**config.mk**
```make
export PLATFORM = asap7
export DESIGN_NAME = hazard_ctrl
export DESIGN_NICKNAME = d
export VERILOG_FILES = /design/src/rtl/hazard_ctrl.sv
export SDC_FILE = /design/constraint.sdc
export NUM_CORES = 1
export LEC_CHECK = 0
export BUFFER_PORTS_ARGS = -buffer_cell BUFx2_ASAP7_75t_R
export CORE_ASPECT_RATIO = 1.5
export CORE_MARGIN = 1.5
export CORE_UTILIZATION = 30
export CORNER = WC
export DETAILED_ROUTE_END_ITERATION = 7
export GPL_ROUTABILITY_DRIVEN = 0
export SETUP_SLACK_MARGIN = 15.0
export SLEW_MARGIN = 20
export SYNTH_ARGS = -nofsm -noshare
export SYNTH_HDL_FRONTEND = slang
export SYNTH_SLANG_ARGS = --single-unit
```
**constraint.sdc**
```tcl
# times in ps, capacitances in fF
create_clock -name clk_i -period 1070 [get_ports clk_i]
set_input_delay 214 -clock clk_i [delete_from_list [all_inputs] [get_ports clk_i]]
set_output_delay 214 -clock clk_i [all_outputs]
set_load 1 [all_outputs]
```
**src/rtl/hazard_ctrl.sv**
```systemverilog
// hazard_ctrl -- ID-stage hazard controller for the 5-stage MIPS core.
//
// Sequences load-use bubbles, IF/ID flushes on taken branches, and a
// whole-pipeline freeze while a variable-latency data-memory access in MEM
// completes. A watchdog aborts a wait that never gets an ack.
//
// Optional feature macro: HAZARD_PERF_CNT_EN (adds stall/flush perf counters).
//
// Ports:
//   clk_i, rst_i            clock, synchronous active-high reset
//   IDEX_MemRead_i          instruction in EX is a load
//   IDEX_RegisterRt_i       load destination in EX
//   IFID_RegisterRs_i/Rt_i  source registers of instruction in ID
//   Branch_taken_i          branch in ID resolved taken
//   EXMEM_MemRead_i/Write_i memory op present in MEM
//   DMem_ack_i              data memory completes current access
//   DMem_req_o              data memory request (level)
//   IsHazzard_o             insert bubble into ID/EX
//   PC_write_o              PC update enable
//   IFID_write_o            IF/ID register enable
//   IFID_flush_o            clear IF/ID to NOP
//   Freeze_o                hold ID/EX, EX/MEM, MEM/WB
//   Timeout_err_o           sticky watchdog error
//   Stall_cnt_o/Flush_cnt_o saturating perf counters (macro only)
//
// Handshake: DMem_req_o is a level request; an access completes in the
// cycle DMem_ack_i is sampled high while the request is up, and the
// pipeline advances on that cycle's clock edge. An ack with no request
// pending is ignored.

module hazard_ctrl #(
  parameter int REG_W   = 5,
  parameter int TIMEOUT = 64
) (
  input  logic             clk_i,
  input  logic             rst_i,
  input  logic             IDEX_MemRead_i,
  input  logic [REG_W-1:0] IDEX_RegisterRt_i,
  input  logic [REG_W-1:0] IFID_RegisterRs_i,
  input  logic [REG_W-1:0] IFID_RegisterRt_i,
  input  logic             Branch_taken_i,
  input  logic             EXMEM_MemRead_i,
  input  logic             EXMEM_MemWrite_i,
  input  logic             DMem_ack_i,
  output logic             DMem_req_o,
  output logic             IsHazzard_o,
  output logic             PC_write_o,
  output logic             IFID_write_o,
  output logic             IFID_flush_o,
  output logic             Freeze_o,
`ifdef HAZARD_PERF_CNT_EN
  output logic [31:0]      Stall_cnt_o,
  output logic [31:0]      Flush_cnt_o,
`endif
  output logic             Timeout_err_o
);

  localparam logic [0:0] S_RUN      = 1'b0;
  localparam logic [0:0] S_MEM_WAIT = 1'b1;

  localparam int              WD_W    = $clog2(TIMEOUT);
  localparam logic [WD_W-1:0] WD_LAST = WD_W'(TIMEOUT - 1);

  logic [0:0]      state_q, state_d;
  logic [WD_W-1:0] wd_q, wd_d;
  logic            err_q, err_d;

  logic memop;
  logic in_wait;
  logic wd_expire;
  logic lu;
  logic req;
  logic freeze;

  assign memop   = EXMEM_MemRead_i | EXMEM_MemWrite_i;
  assign in_wait = (state_q == S_MEM_WAIT);

  // Last allowed wait cycle with no ack: abort and let the instruction advance.
  assign wd_expire = in_wait & ~DMem_ack_i & (wd_q == WD_LAST);

  assign req    = (~in_wait & memop) | in_wait;
  assign freeze = req & ~DMem_ack_i & ~wd_expire;

  assign lu = IDEX_MemRead_i & (IDEX_RegisterRt_i != '0) &
              ((IDEX_RegisterRt_i == IFID_RegisterRs_i) |
               (IDEX_RegisterRt_i == IFID_RegisterRt_i));

  // Next-state logic for the memory handshake FSM and watchdog.
  always_comb begin
    state_d = state_q;
    wd_d    = wd_q;
    err_d   = err_q;
    case (state_q)
      S_RUN: begin
        if (memop && !DMem_ack_i) begin
          state_d = S_MEM_WAIT;
          wd_d    = '0;
        end
      end
      S_MEM_WAIT: begin
        if (DMem_ack_i) begin
          state_d = S_RUN;
        end else if (wd_expire) begin
          state_d = S_RUN;
          err_d   = 1'b1;
        end else begin
          wd_d = wd_q + 1'b1;
        end
      end
      default: state_d = S_RUN;
    endcase
  end

  // Prioritised hazard outputs: freeze > load-use > branch flush.
  always_comb begin
    IsHazzard_o  = 1'b0;
    PC_write_o   = 1'b0;
    IFID_write_o = 1'b0;
    IFID_flush_o = 1'b0;
    if (freeze) begin
      // everything held
    end else if (lu) begin
      // Coincident taken branch is dropped here; it is re-resolved next cycle.
      IsHazzard_o = 1'b1;
    end else begin
      PC_write_o   = 1'b1;
      IFID_write_o = 1'b1;
      IFID_flush_o = Branch_taken_i;
    end
  end

  always_ff @(posedge clk_i) begin
    if (rst_i) begin
      state_q <= S_RUN;
      wd_q    <= '0;
      err_q   <= 1'b0;
    end else begin
      state_q <= state_d;
      wd_q    <= wd_d;
      err_q   <= err_d;
    end
  end

  assign DMem_req_o    = req;
  assign Freeze_o      = freeze;
  assign Timeout_err_o = err_q;

`ifdef HAZARD_PERF_CNT_EN
  logic [31:0] stall_cnt_q, stall_cnt_d;
  logic [31:0] flush_cnt_q, flush_cnt_d;

  // Saturating counters: hold at all-ones rather than wrap.
  always_comb begin
    stall_cnt_d = stall_cnt_q;
    flush_cnt_d = flush_cnt_q;
    if ((freeze || IsHazzard_o) && (stall_cnt_q != 32'hFFFF_FFFF))
      stall_cnt_d = stall_cnt_q + 32'd1;
    if (IFID_flush_o && (flush_cnt_q != 32'hFFFF_FFFF))
      flush_cnt_d = flush_cnt_q + 32'd1;
  end

  always_ff @(posedge clk_i) begin
    if (rst_i) begin
      stall_cnt_q <= '0;
      flush_cnt_q <= '0;
    end else begin
      stall_cnt_q <= stall_cnt_d;
      flush_cnt_q <= flush_cnt_d;
    end
  end

  assign Stall_cnt_o = stall_cnt_q;
  assign Flush_cnt_o = flush_cnt_q;
`endif

endmodule

```
==> results.sh, run 1 <==
export IMPL_hpwl_microns=179
export IMPL_grt_max_degree=11
export IMPL_rsz0062_at_grt="false"
export IMPL_synth_ff_type="DFFHQNx1"
export IMPL_async_reset_ff_frac=0
export IMPL_cp_slowest_cell="OR5x1"
export IMPL_whs_path_depth=2
export IMPL_critical_path_class="input port to primary output"
export IMPL_p_comb_frac=0.274
export IMPL_drv_cap=0
export IMPL_cpLargestDelayFamily="simple AND/OR/NAND/NOR gates"
export IMPL_internal_power_uw=11.9
export IMPL_crit_path_max_fanout=3
export IMPL_path_buf_inv=2
export IMPL_synth_top_cell_by_area="DFFHQNx1"
export IMPL_max_vdd_ir_drop_mv=0.367
export IMPL_cpMostUsedCell="BUFx2"
export IMPL_final_period_utilization=0.636
export IMPL_drc=0
export IMPL_hold_path_class="flop to flop"
export IMPL_synth_area_sq_um=9.46
export IMPL_io_pins=29
export IMPL_syn_inst=77
export IMPL_core_sq_um=30.6
export IMPL_dr_wl_m3_microns=95
export IMPL_seq_area_frac_synth=0.247
export IMPL_cp_required_ps=856
export IMPL_grt_pass1_vias=815
export IMPL_hold_violations=0
export IMPL_numCtsBuffers=3
export IMPL_dr_pass1_iters=2
export IMPL_tns_ps=0
export IMPL_run_status="finished clean"
export IMPL_min_from="Timeout_err_o$_SDFFE_PP0P_"
export IMPL_fin_ws_ps=390
export IMPL_row_count=25
export IMPL_start_util=0.309
export IMPL_routed_wl_microns=206
export IMPL_portBuffers=28
export IMPL_start_kind="input port"
export IMPL_synth_top_area_share=0.247
export IMPL_slowest_delay_ps=71
export IMPL_register_area_sq_um=2.33
export IMPL_crit_chain="BUFx2, XOR2x2, OR5x1, AO21x1, AND2x2, BUFx2"
export IMPL_cts_sinks=8
export IMPL_nets=128
export IMPL_setup_viol=0
export IMPL_ant_nets=0
export IMPL_die_h_microns=9.88
export IMPL_fillCellCount=177
export IMPL_drv_slew=0
export IMPL_synth_area_leaders="DFFHQNx1 (25%), XOR2x2 (17%), NOR2x1 (9.2%)"
export IMPL_ctsResizeCount=0
export IMPL_htreeDepth=1
export IMPL_die_w_microns=7.59
export IMPL_cts_root_buf="BUFx2"
export IMPL_grt_overflow=0
export IMPL_wl_m2_microns=64
export IMPL_multi_input_area_sq_um=6.30
export IMPL_r2r_start="wd_q[0]$_SDFFE_PP0P_"
export IMPL_power_density_nw_per_um2=1290
export IMPL_endpoint_kind="primary output"
export IMPL_first_iter_violations=28
export IMPL_crit_arrival_ps=466
export IMPL_drive_gt1_frac=0.490
export IMPL_die_area_sq_um=74.9
export IMPL_sequentialPowerShare=0.444
export IMPL_ys_ff_latch=8
export IMPL_synth_common_cells="NOR2x1 (10), XOR2x2 (10), INVx1 (9), DFFHQNx1 (8), OR3x1 (7)"
export IMPL_crit_cells=6
export IMPL_slew_headroom=0.627
export IMPL_area_growth_pct=35.4
export IMPL_r2r_cells=4
export IMPL_dp_slack_ps=388
export IMPL_insertion_delay_ps=55
export IMPL_worst_pin_slew_ps=119
export IMPL_diodes=0
export IMPL_leakage_nw=135
export IMPL_synth_cell_types=21
export IMPL_cp_startpoint="IDEX_RegisterRt_i[1]"
export IMPL_synth_area_per_cell_sq_um=0.123
export IMPL_cts_setup_buffers=0
export IMPL_holdBufCountCts=0
export IMPL_clkSlewWorstSetupHoldPaths_ps=26
export IMPL_wl_per_cell_microns=1.34
export IMPL_wl_m4_microns=14
export IMPL_vias=801
export IMPL_pwr_share_clk=0.282
export IMPL_vias_per_cell=5.20
export IMPL_synth_fp_nets=99
export IMPL_max_freq_mhz=1470
export IMPL_p_sw_uw=4.43
export IMPL_groute_usage_overall=0.0361
export IMPL_power_share_switching=0.269
export IMPL_timing_clock_skew_ps=3.77
export IMPL_fin_crit_ps=680
export IMPL_cts_max_path_buffers=2
export IMPL_cts_tree="built"
export IMPL_grt_first_pass_wirelength_microns=351
export IMPL_yosys_warnings=1
==> path summary, 6_finish.rpt <==
check / end / slack [ps]
max: IFID_write_o / 390
min: Timeout_err_o$_SDFFE_PP0P_ / 102
max reg2reg: wd_q[4]$_SDFFE_PP0P_ / 693
min reg2reg: Timeout_err_o$_SDFFE_PP0P_ / 102
==> cell usage in the layout (no fill, tap or decap), types with 2 or more instances in the layout <==
cell type | Yosys | routed
AO221x2 | 3 | 3
AND3x1 | 3 | 3
AOI21x1 | 3 | 3
OR2x2 | 2 | 2
DFFHQNx1 | 8 | 8
AO21x1 | 3 | 3
XOR2x2 | 10 | 10
NOR2x1 | 10 | 10
INVx1 | 9 | 9
OR4x1 | 2 | 2
OR3x1 | 7 | 7
AND5x1 | 4 | 4
BUFx2 | 3 | 31
OR5x1 | 3 | 3
==> kinds of logic (layout without fill, tap and decap cells) <==
group	after synthesis	after routing	share of synthesized area
xor+xnor	10	10	0.169
buf+inv	14	41	0.0878
flops	8	8	0.247
compound gates	11	11	0.151
simple gates	34	34	0.345
==> power by group through the flow <==
stage / Combinational [mW] / Sequential (mW) / Clock (mW)
6_report: 0.00452 / 0.00732 / 0.00464
5_1_grt: 0.00476 / 0.00733 / 0.00491
4_1_cts: 0.00456 / 0.00732 / 0.00464
3_5_place_dp: 0.00455 / 0.00755 / 0
3_3_place_gp: 0.00453 / 0.00755 / 0
2_1_floorplan: 0.00300 / 0.00737 / 0
==> state kept, by name (all words and copies together) (netlist names) <==
register       cells
in_wait            1
Timeout_err_o      1
wd_q               6
==> cell type report <==
| cell class | count | area share |
|---|---|---|
| sequential | 8 | 0.182 |
| inverter | 10 | 0.0364 |
| clock buffer | 3 | 0.0171 |
| tap | 50 | 0.114 |
| timing repair buffer | 28 | 0.159 |
| multi-input combinational | 55 | 0.491 |
==> metal layers <==
layer | part of all wire | up-vias | GRT usage
M7 | 0 | - | 0
M6 | 0 | 0 | 0
M2 | 0.31 | 407 | 0.0594
M3 | 0.46 | 39 | 0.0687
M5 | 0.15 | 2 | 0.0354
M1 | - | 324 | -
M4 | 0.068 | 29 | 0.0147
==> metrics by stage <==
stage / util / instance area, sq um / std cells / power, mW / hold WS, ps
after floorplan: - / 9.46 / 77 / 0.0104 / 95.1
after global placement: 0.411 / 12.6 / 151 / 0.0121 / 97.8
after detailed placement: 0.411 / 12.6 / 151 / 0.0121 / 100
after CTS: 0.419 / 12.8 / 154 / 0.0165 / 100
after global routing: 0.419 / 12.8 / 154 / 0.0170 / 106
final: 0.419 / 12.8 / 154 / 0.0165 / 102
==> tightest hold or removal path: stages, from the launching register on <==
cell and delay, ps:
DFFHQNx1 80, OA21x2 32, NOR2x1 11
No activity file was read; power rests on OpenSTA's default activity.
==> run 2, diff against run 1 <==
==> constraint.sdc (replaced) <==
# times in ps, capacitances in fF
create_clock -name clk_i -period 700 [get_ports clk_i]
set_input_delay 140 -clock clk_i [delete_from_list [all_inputs] [get_ports clk_i]]
set_output_delay 140 -clock clk_i [all_outputs]
set_load 1 [all_outputs]
==> results.sh, run 2 (synthesis gave the netlist of run 1 again) <==
export IMPL_vias_per_cell=5.20
export IMPL_insertion_delay_ps=54
export IMPL_cts_setup_buffers=0
export IMPL_fin_ws_ps=136
export IMPL_start_kind="flop"
export IMPL_p_total_uw=24.9
export IMPL_first_iter_violations=12
export IMPL_hpwl_microns=177
export IMPL_run_status="finished clean"
export IMPL_crit_path_max_fanout=7
export IMPL_ant_nets=0
export IMPL_diodes=0
export IMPL_wl_per_cell_microns=1.32
export IMPL_wl_m4_microns=15
export IMPL_endpoint_kind="primary output"
export IMPL_drive_gt1_frac=0.490
export IMPL_setup_viol=0
export IMPL_fin_crit_ps=564
export IMPL_final_cell_mix="BUFx2 (31), NOR2x1 (10), XOR2x2 (10)"
export IMPL_groute_usage_overall=0.0353
export IMPL_grt_first_pass_wirelength_microns=344
export IMPL_clkSlewWorstSetupHoldPaths_ps=24
export IMPL_crit_chain="OR4x1, OR2x2, NAND2x2, AND3x1, BUFx2"
export IMPL_crit_arrival_ps=424
export IMPL_p_comb_frac=0.275
export IMPL_wl_m2_microns=58
export IMPL_max_freq_mhz=1770
export IMPL_hold_path_class="flop to flop"
export IMPL_hold_violations=0
export IMPL_max_vdd_ir_drop_mv=0.614
export IMPL_htreeDepth=1
export IMPL_grt_overflow=0
export IMPL_grt_max_degree=11
export IMPL_cpLargestDelayFamily="simple AND/OR/NAND/NOR gates"
export IMPL_dr_pass1_iters=2
export IMPL_drv_cap=0
export IMPL_power_density_nw_per_um2=1940
export IMPL_path_buf_inv=1
export IMPL_leakage_nw=135
export IMPL_drv_slew=0
export IMPL_core_sq_um=30.6
export IMPL_p_sw_uw=6.58
export IMPL_cts_max_path_buffers=2
export IMPL_cts_tree="built"
export IMPL_pwr_share_clk=0.277
export IMPL_power_share_switching=0.264
export IMPL_sequentialPowerShare=0.449
export IMPL_start_util=0.309
export IMPL_cp_slowest_cell="DFFHQNx1"
export IMPL_cts_sinks=8
export IMPL_cts_root_buf="BUFx2"
export IMPL_slew_headroom=0.626
export IMPL_io_pins=29
export IMPL_slowest_delay_ps=112
export IMPL_tns_ps=0
export IMPL_ctsResizeCount=0
export IMPL_routed_wl_microns=204
export IMPL_area_growth_pct=35.4
export IMPL_dr_wl_m3_microns=96
export IMPL_stdcell_count=154
export IMPL_holdBufCountCts=0
export IMPL_largest_reg_flops=6
export IMPL_die_h_microns=9.88
export IMPL_numPlacedInstances=151
export IMPL_row_count=25
export IMPL_fin_util=0.419
export IMPL_die_area_sq_um=74.9
export IMPL_worst_pin_slew_ps=120
export IMPL_portBuffers=28
export IMPL_critical_path_class="flop to primary output"
export IMPL_rsz0062_at_grt="false"
export IMPL_numCtsBuffers=3
export IMPL_internal_power_uw=18.2
export IMPL_timing_clock_skew_ps=3.10
export IMPL_top_register="wd_q"
export IMPL_final_common_cell="BUFx2"
export IMPL_die_w_microns=7.59
export IMPL_final_period_utilization=0.805
export IMPL_cp_required_ps=560
export IMPL_grt_pass1_vias=814
export IMPL_vias=801
export IMPL_dp_slack_ps=167
export IMPL_nets=128
export IMPL_drc=0
[run 2: metal layers]
layer,GRT usage,vias up
M1,-,324
M2,0.0585,388
M3,0.0675,54
M4,0.0125,31
M5,0.0354,4
M6,0,0
M7,0,-
[run 2: worst register-to-register path, stage by stage, from the launching register on]
cell and delay (ps):
DFFHQNx1 112, OR4x1 88, OR2x2 57, NAND2x2 37, AO221x2 62
[run 2: area by class of cell]
type	count	area [sq um]
fill	175	17.8
multi-input combinational	55	6.30
sequential	8	2.33
timing repair buffer	28	2.04
tap	50	1.46
inverter	10	0.467
clock buffer	3	0.219
[run 2: path summary, 6_finish.rpt]
path,slack (ps),to,from,depth (start not counted)
max reg2reg,325,wd_q[4]$_SDFFE_PP0P_,wd_q[0]$_SDFFE_PP0P_,4
min reg2reg,101,Timeout_err_o$_SDFFE_PP0P_,Timeout_err_o$_SDFFE_PP0P_,2
min,101,Timeout_err_o$_SDFFE_PP0P_,Timeout_err_o$_SDFFE_PP0P_,2
max,136,IFID_flush_o,wd_q[0]$_SDFFE_PP0P_,5
[run 2: power groups by stage]
stage                     registers [mW]  clock network (mW)  logic, mW
after detailed placement          0.0115                   0    0.00689
after floorplan                   0.0113                   0    0.00454
after global routing              0.0112             0.00741    0.00720
after global placement            0.0115                   0    0.00686
after CTS                         0.0112             0.00702    0.00690
final                             0.0112             0.00690    0.00684
[run 2: per-stage QoR]
| step | hold WS [ps] | instance area (sq um) |
|---|---|---|
| after floorplan | 95.1 | 9.46 |
| after global placement | 97.8 | 12.6 |
| after detailed placement | 99.8 | 12.6 |
| after CTS | 99.9 | 12.8 |
| after global routing | 104 | 12.8 |
| final | 101 | 12.8 |
==> run 3, diff against run 2 <==
--- a/config.mk
+++ b/config.mk
@@ -5,6 +5,7 @@
 export SDC_FILE = /design/constraint.sdc
 export NUM_CORES = 1
 export LEC_CHECK = 0
+export ABC_AREA = 1
 export BUFFER_PORTS_ARGS = -buffer_cell BUFx2_ASAP7_75t_R
 export CORE_ASPECT_RATIO = 1.5
 export CORE_MARGIN = 1.5
==> constraint.sdc (replaced) <==
# times in ps, capacitances in fF
create_clock -name clk_i -period 460 [get_ports clk_i]
set_input_delay 92 -clock clk_i [delete_from_list [all_inputs] [get_ports clk_i]]
set_output_delay 92 -clock clk_i [all_outputs]
set_load 1 [all_outputs]
==> results.sh, run 3 <==
export IMPL_run_status="finished clean"
export IMPL_insertion_delay_ps=55
export IMPL_power_density_nw_per_um2=2540
export IMPL_cp_startpoint="wd_q[0]$_SDFFE_PP0P_"
export IMPL_ant_nets=0
export IMPL_largest_reg_flops=6
export IMPL_dr_pass1_iters=1
export IMPL_synth_fp_nets=112
export IMPL_max_freq_mhz=2280
export IMPL_synth_area_per_cell_sq_um=0.127
export IMPL_setup_viol=0
export IMPL_final_cell_mix="BUFx2 (43), NOR2x1 (13), XOR2x2 (9)"
export IMPL_die_h_microns=10.6
export IMPL_nets=159
export IMPL_cts_root_buf="BUFx2"
export IMPL_core_sq_um=36.6
export IMPL_start_kind="flop"
export IMPL_start_util=0.312
export IMPL_die_w_microns=8.04
export IMPL_drv_cap=0
export IMPL_hold_violations=0
export IMPL_grt_max_degree=7
export IMPL_row_count=27
export IMPL_cp_slowest_cell="DFFHQNx1"
export IMPL_fin_crit_ps=438
export IMPL_area_growth_pct=44.4
export IMPL_min_from="rst_i"
export IMPL_leakage_nw=194
export IMPL_cp_required_ps=368
export IMPL_numPlacedInstances=176
export IMPL_io_pins=29
export IMPL_synth_top_cell_by_area="DFFHQNx1"
export IMPL_cpLargestDelayFamily="simple AND/OR/NAND/NOR gates"
export IMPL_cpMostUsedCell="NOR2x2"
export IMPL_synth_cell_types=21
export IMPL_critical_path_class="flop to primary output"
export IMPL_async_reset_ff_frac=0
export IMPL_hold_path_class="input port to flop"
export IMPL_rsz0062_at_grt="true"
export IMPL_crit_path_max_fanout=4
export IMPL_portBuffers=28
export IMPL_seq_area_frac_synth=0.204
export IMPL_first_iter_violations=0
export IMPL_vias=846
export IMPL_endpoint_kind="primary output"
export IMPL_synth_ff_type="DFFHQNx1"
export IMPL_r2r_start="wd_q[0]$_SDFFE_PP0P_"
export IMPL_final_cell_area_sq_um=16.5
export IMPL_clkSlewWorstSetupHoldPaths_ps=25
export IMPL_vias_per_cell=4.48
export IMPL_drc=0
export IMPL_numCtsBuffers=3
export IMPL_syn_inst=90
export IMPL_tns_ps=0
export IMPL_crit_arrival_ps=346
export IMPL_diodes=0
export IMPL_synth_area_sq_um=11.4
export IMPL_cts_sinks=8
export IMPL_yosys_warnings=1
export IMPL_drive_gt1_frac=0.585
export IMPL_stdcell_count=189
export IMPL_timing_clock_skew_ps=4.13
export IMPL_hpwl_microns=203
export IMPL_postPlaceCellArea_sq_um=15.3
export IMPL_slew_headroom=0.794
export IMPL_max_vdd_ir_drop_mv=0.992
export IMPL_die_area_sq_um=84.9
export IMPL_groute_usage_overall=0.0348
export IMPL_grt_overflow=0
export IMPL_path_buf_inv=2
export IMPL_synth_most_common_cell="NOR2x1"
export IMPL_routed_wl_microns=222
export IMPL_crit_chain="NOR3x2, NAND3x2, NOR2x2, NOR2x2, INVx4, AND2x4, BUFx6f"
export IMPL_slowest_delay_ps=98
export IMPL_worst_pin_slew_ps=65.9
export IMPL_drv_slew=0
export IMPL_cts_max_path_buffers=2
export IMPL_wl_per_cell_microns=1.17
export IMPL_top_register="wd_q"
export IMPL_htreeDepth=1
export IMPL_synth_area_leaders="DFFHQNx1 (20%), XOR2x2 (13%), NOR2x1 (9.9%)"
export IMPL_cts_tree="built"
export IMPL_synth_common_cells="NOR2x1 (13), INVx1 (11), XOR2x2 (9), DFFHQNx1 (8), AOI21x1 (7)"
export IMPL_final_common_cell="BUFx2"
export IMPL_final_period_utilization=0.953
export IMPL_grt_first_pass_wirelength_microns=381
export IMPL_synth_top_area_share=0.204
export IMPL_ys_ff_latch=8
export IMPL_grt_pass1_vias=875
[run 3: changes by cell type after synthesis, moves of 4 or more]
cell     previous run  this run
AND5x1              4         0
AOI21x1             3         7
NAND2x1             1         6
NOR2x2              0         4
OAI21x1             0         6
OR3x1               7         0
[run 3: logic make-up (layout without fill, tap and decap cells)]
family                    Yosys count  in the layout  share of synthesized area
AOI/OAI and AO/OA                  19             19                      0.184
DFF                                 8              8                      0.204
buffers and inverters              16             61                     0.0727
xor gates and xnor gates           11             11                      0.154
and+or+nand+nor                    36             36                      0.385
[run 3: area by class of cell]
type / count / area, sq um
Clock buffer: 3 / 0.219
Fill cell: 200 / 20.1
Inverter: 14 / 0.729
Multi-Input combinational cell: 66 / 8.33
Sequential cell: 8 / 2.33
Tap cell: 54 / 1.57
Timing Repair Buffer: 44 / 3.32
[run 3: repair_timing]
item / 4_1_cts / 5_1_grt
gates cloned: 0 / 0
hold buffers: 0 / 0
pin swaps: 4 / 3
endpoints found under the setup margin: 5 / 5
gates resized for setup: 5 / 3
setup buffers: 6 / 4
[run 3: layer usage]
metal | vias to the layer above | wire length [microns] | global-route usage
M4 | 10 | 32 | 0.0293
M1 | 370 | - | -
M3 | 41 | 110 | 0.0726
M5 | 0 | 3 | 0.0101
M6 | 0 | 0 | 0
M2 | 425 | 76 | 0.0575
M7 | - | 0 | 0
[run 3: worst paths after layout]
kind,slack (ps),cells after the start,endpoint
max,22,7,IsHazzard_o
min,67,2,wd_q[4]$_SDFFE_PP0P_
max reg2reg,94,8,wd_q[3]$_SDFFE_PP0P_
min reg2reg,101,2,Timeout_err_o$_SDFFE_PP0P_
[run 3: where the power goes]
group | total (mW) | internal, mW | switching (mW)
Combinational | 0.0147 | 0.00783 | 0.00674
Sequential | 0.0167 | 0.0165 | 0.000192
Clock | 0.0106 | 0.00518 | 0.00538
[run 3: per-stage QoR]
stage                      util  hold slack, ps  power, mW  worst slack, ps
after global routing      0.451            68.0     0.0433             8.55
after global placement    0.419             101     0.0312             37.4
final                     0.451            66.6     0.0420             21.5
after CTS                 0.442            66.9     0.0419             16.2
after floorplan               -             104     0.0263             8.39
after detailed placement  0.419             101     0.0311             31.8
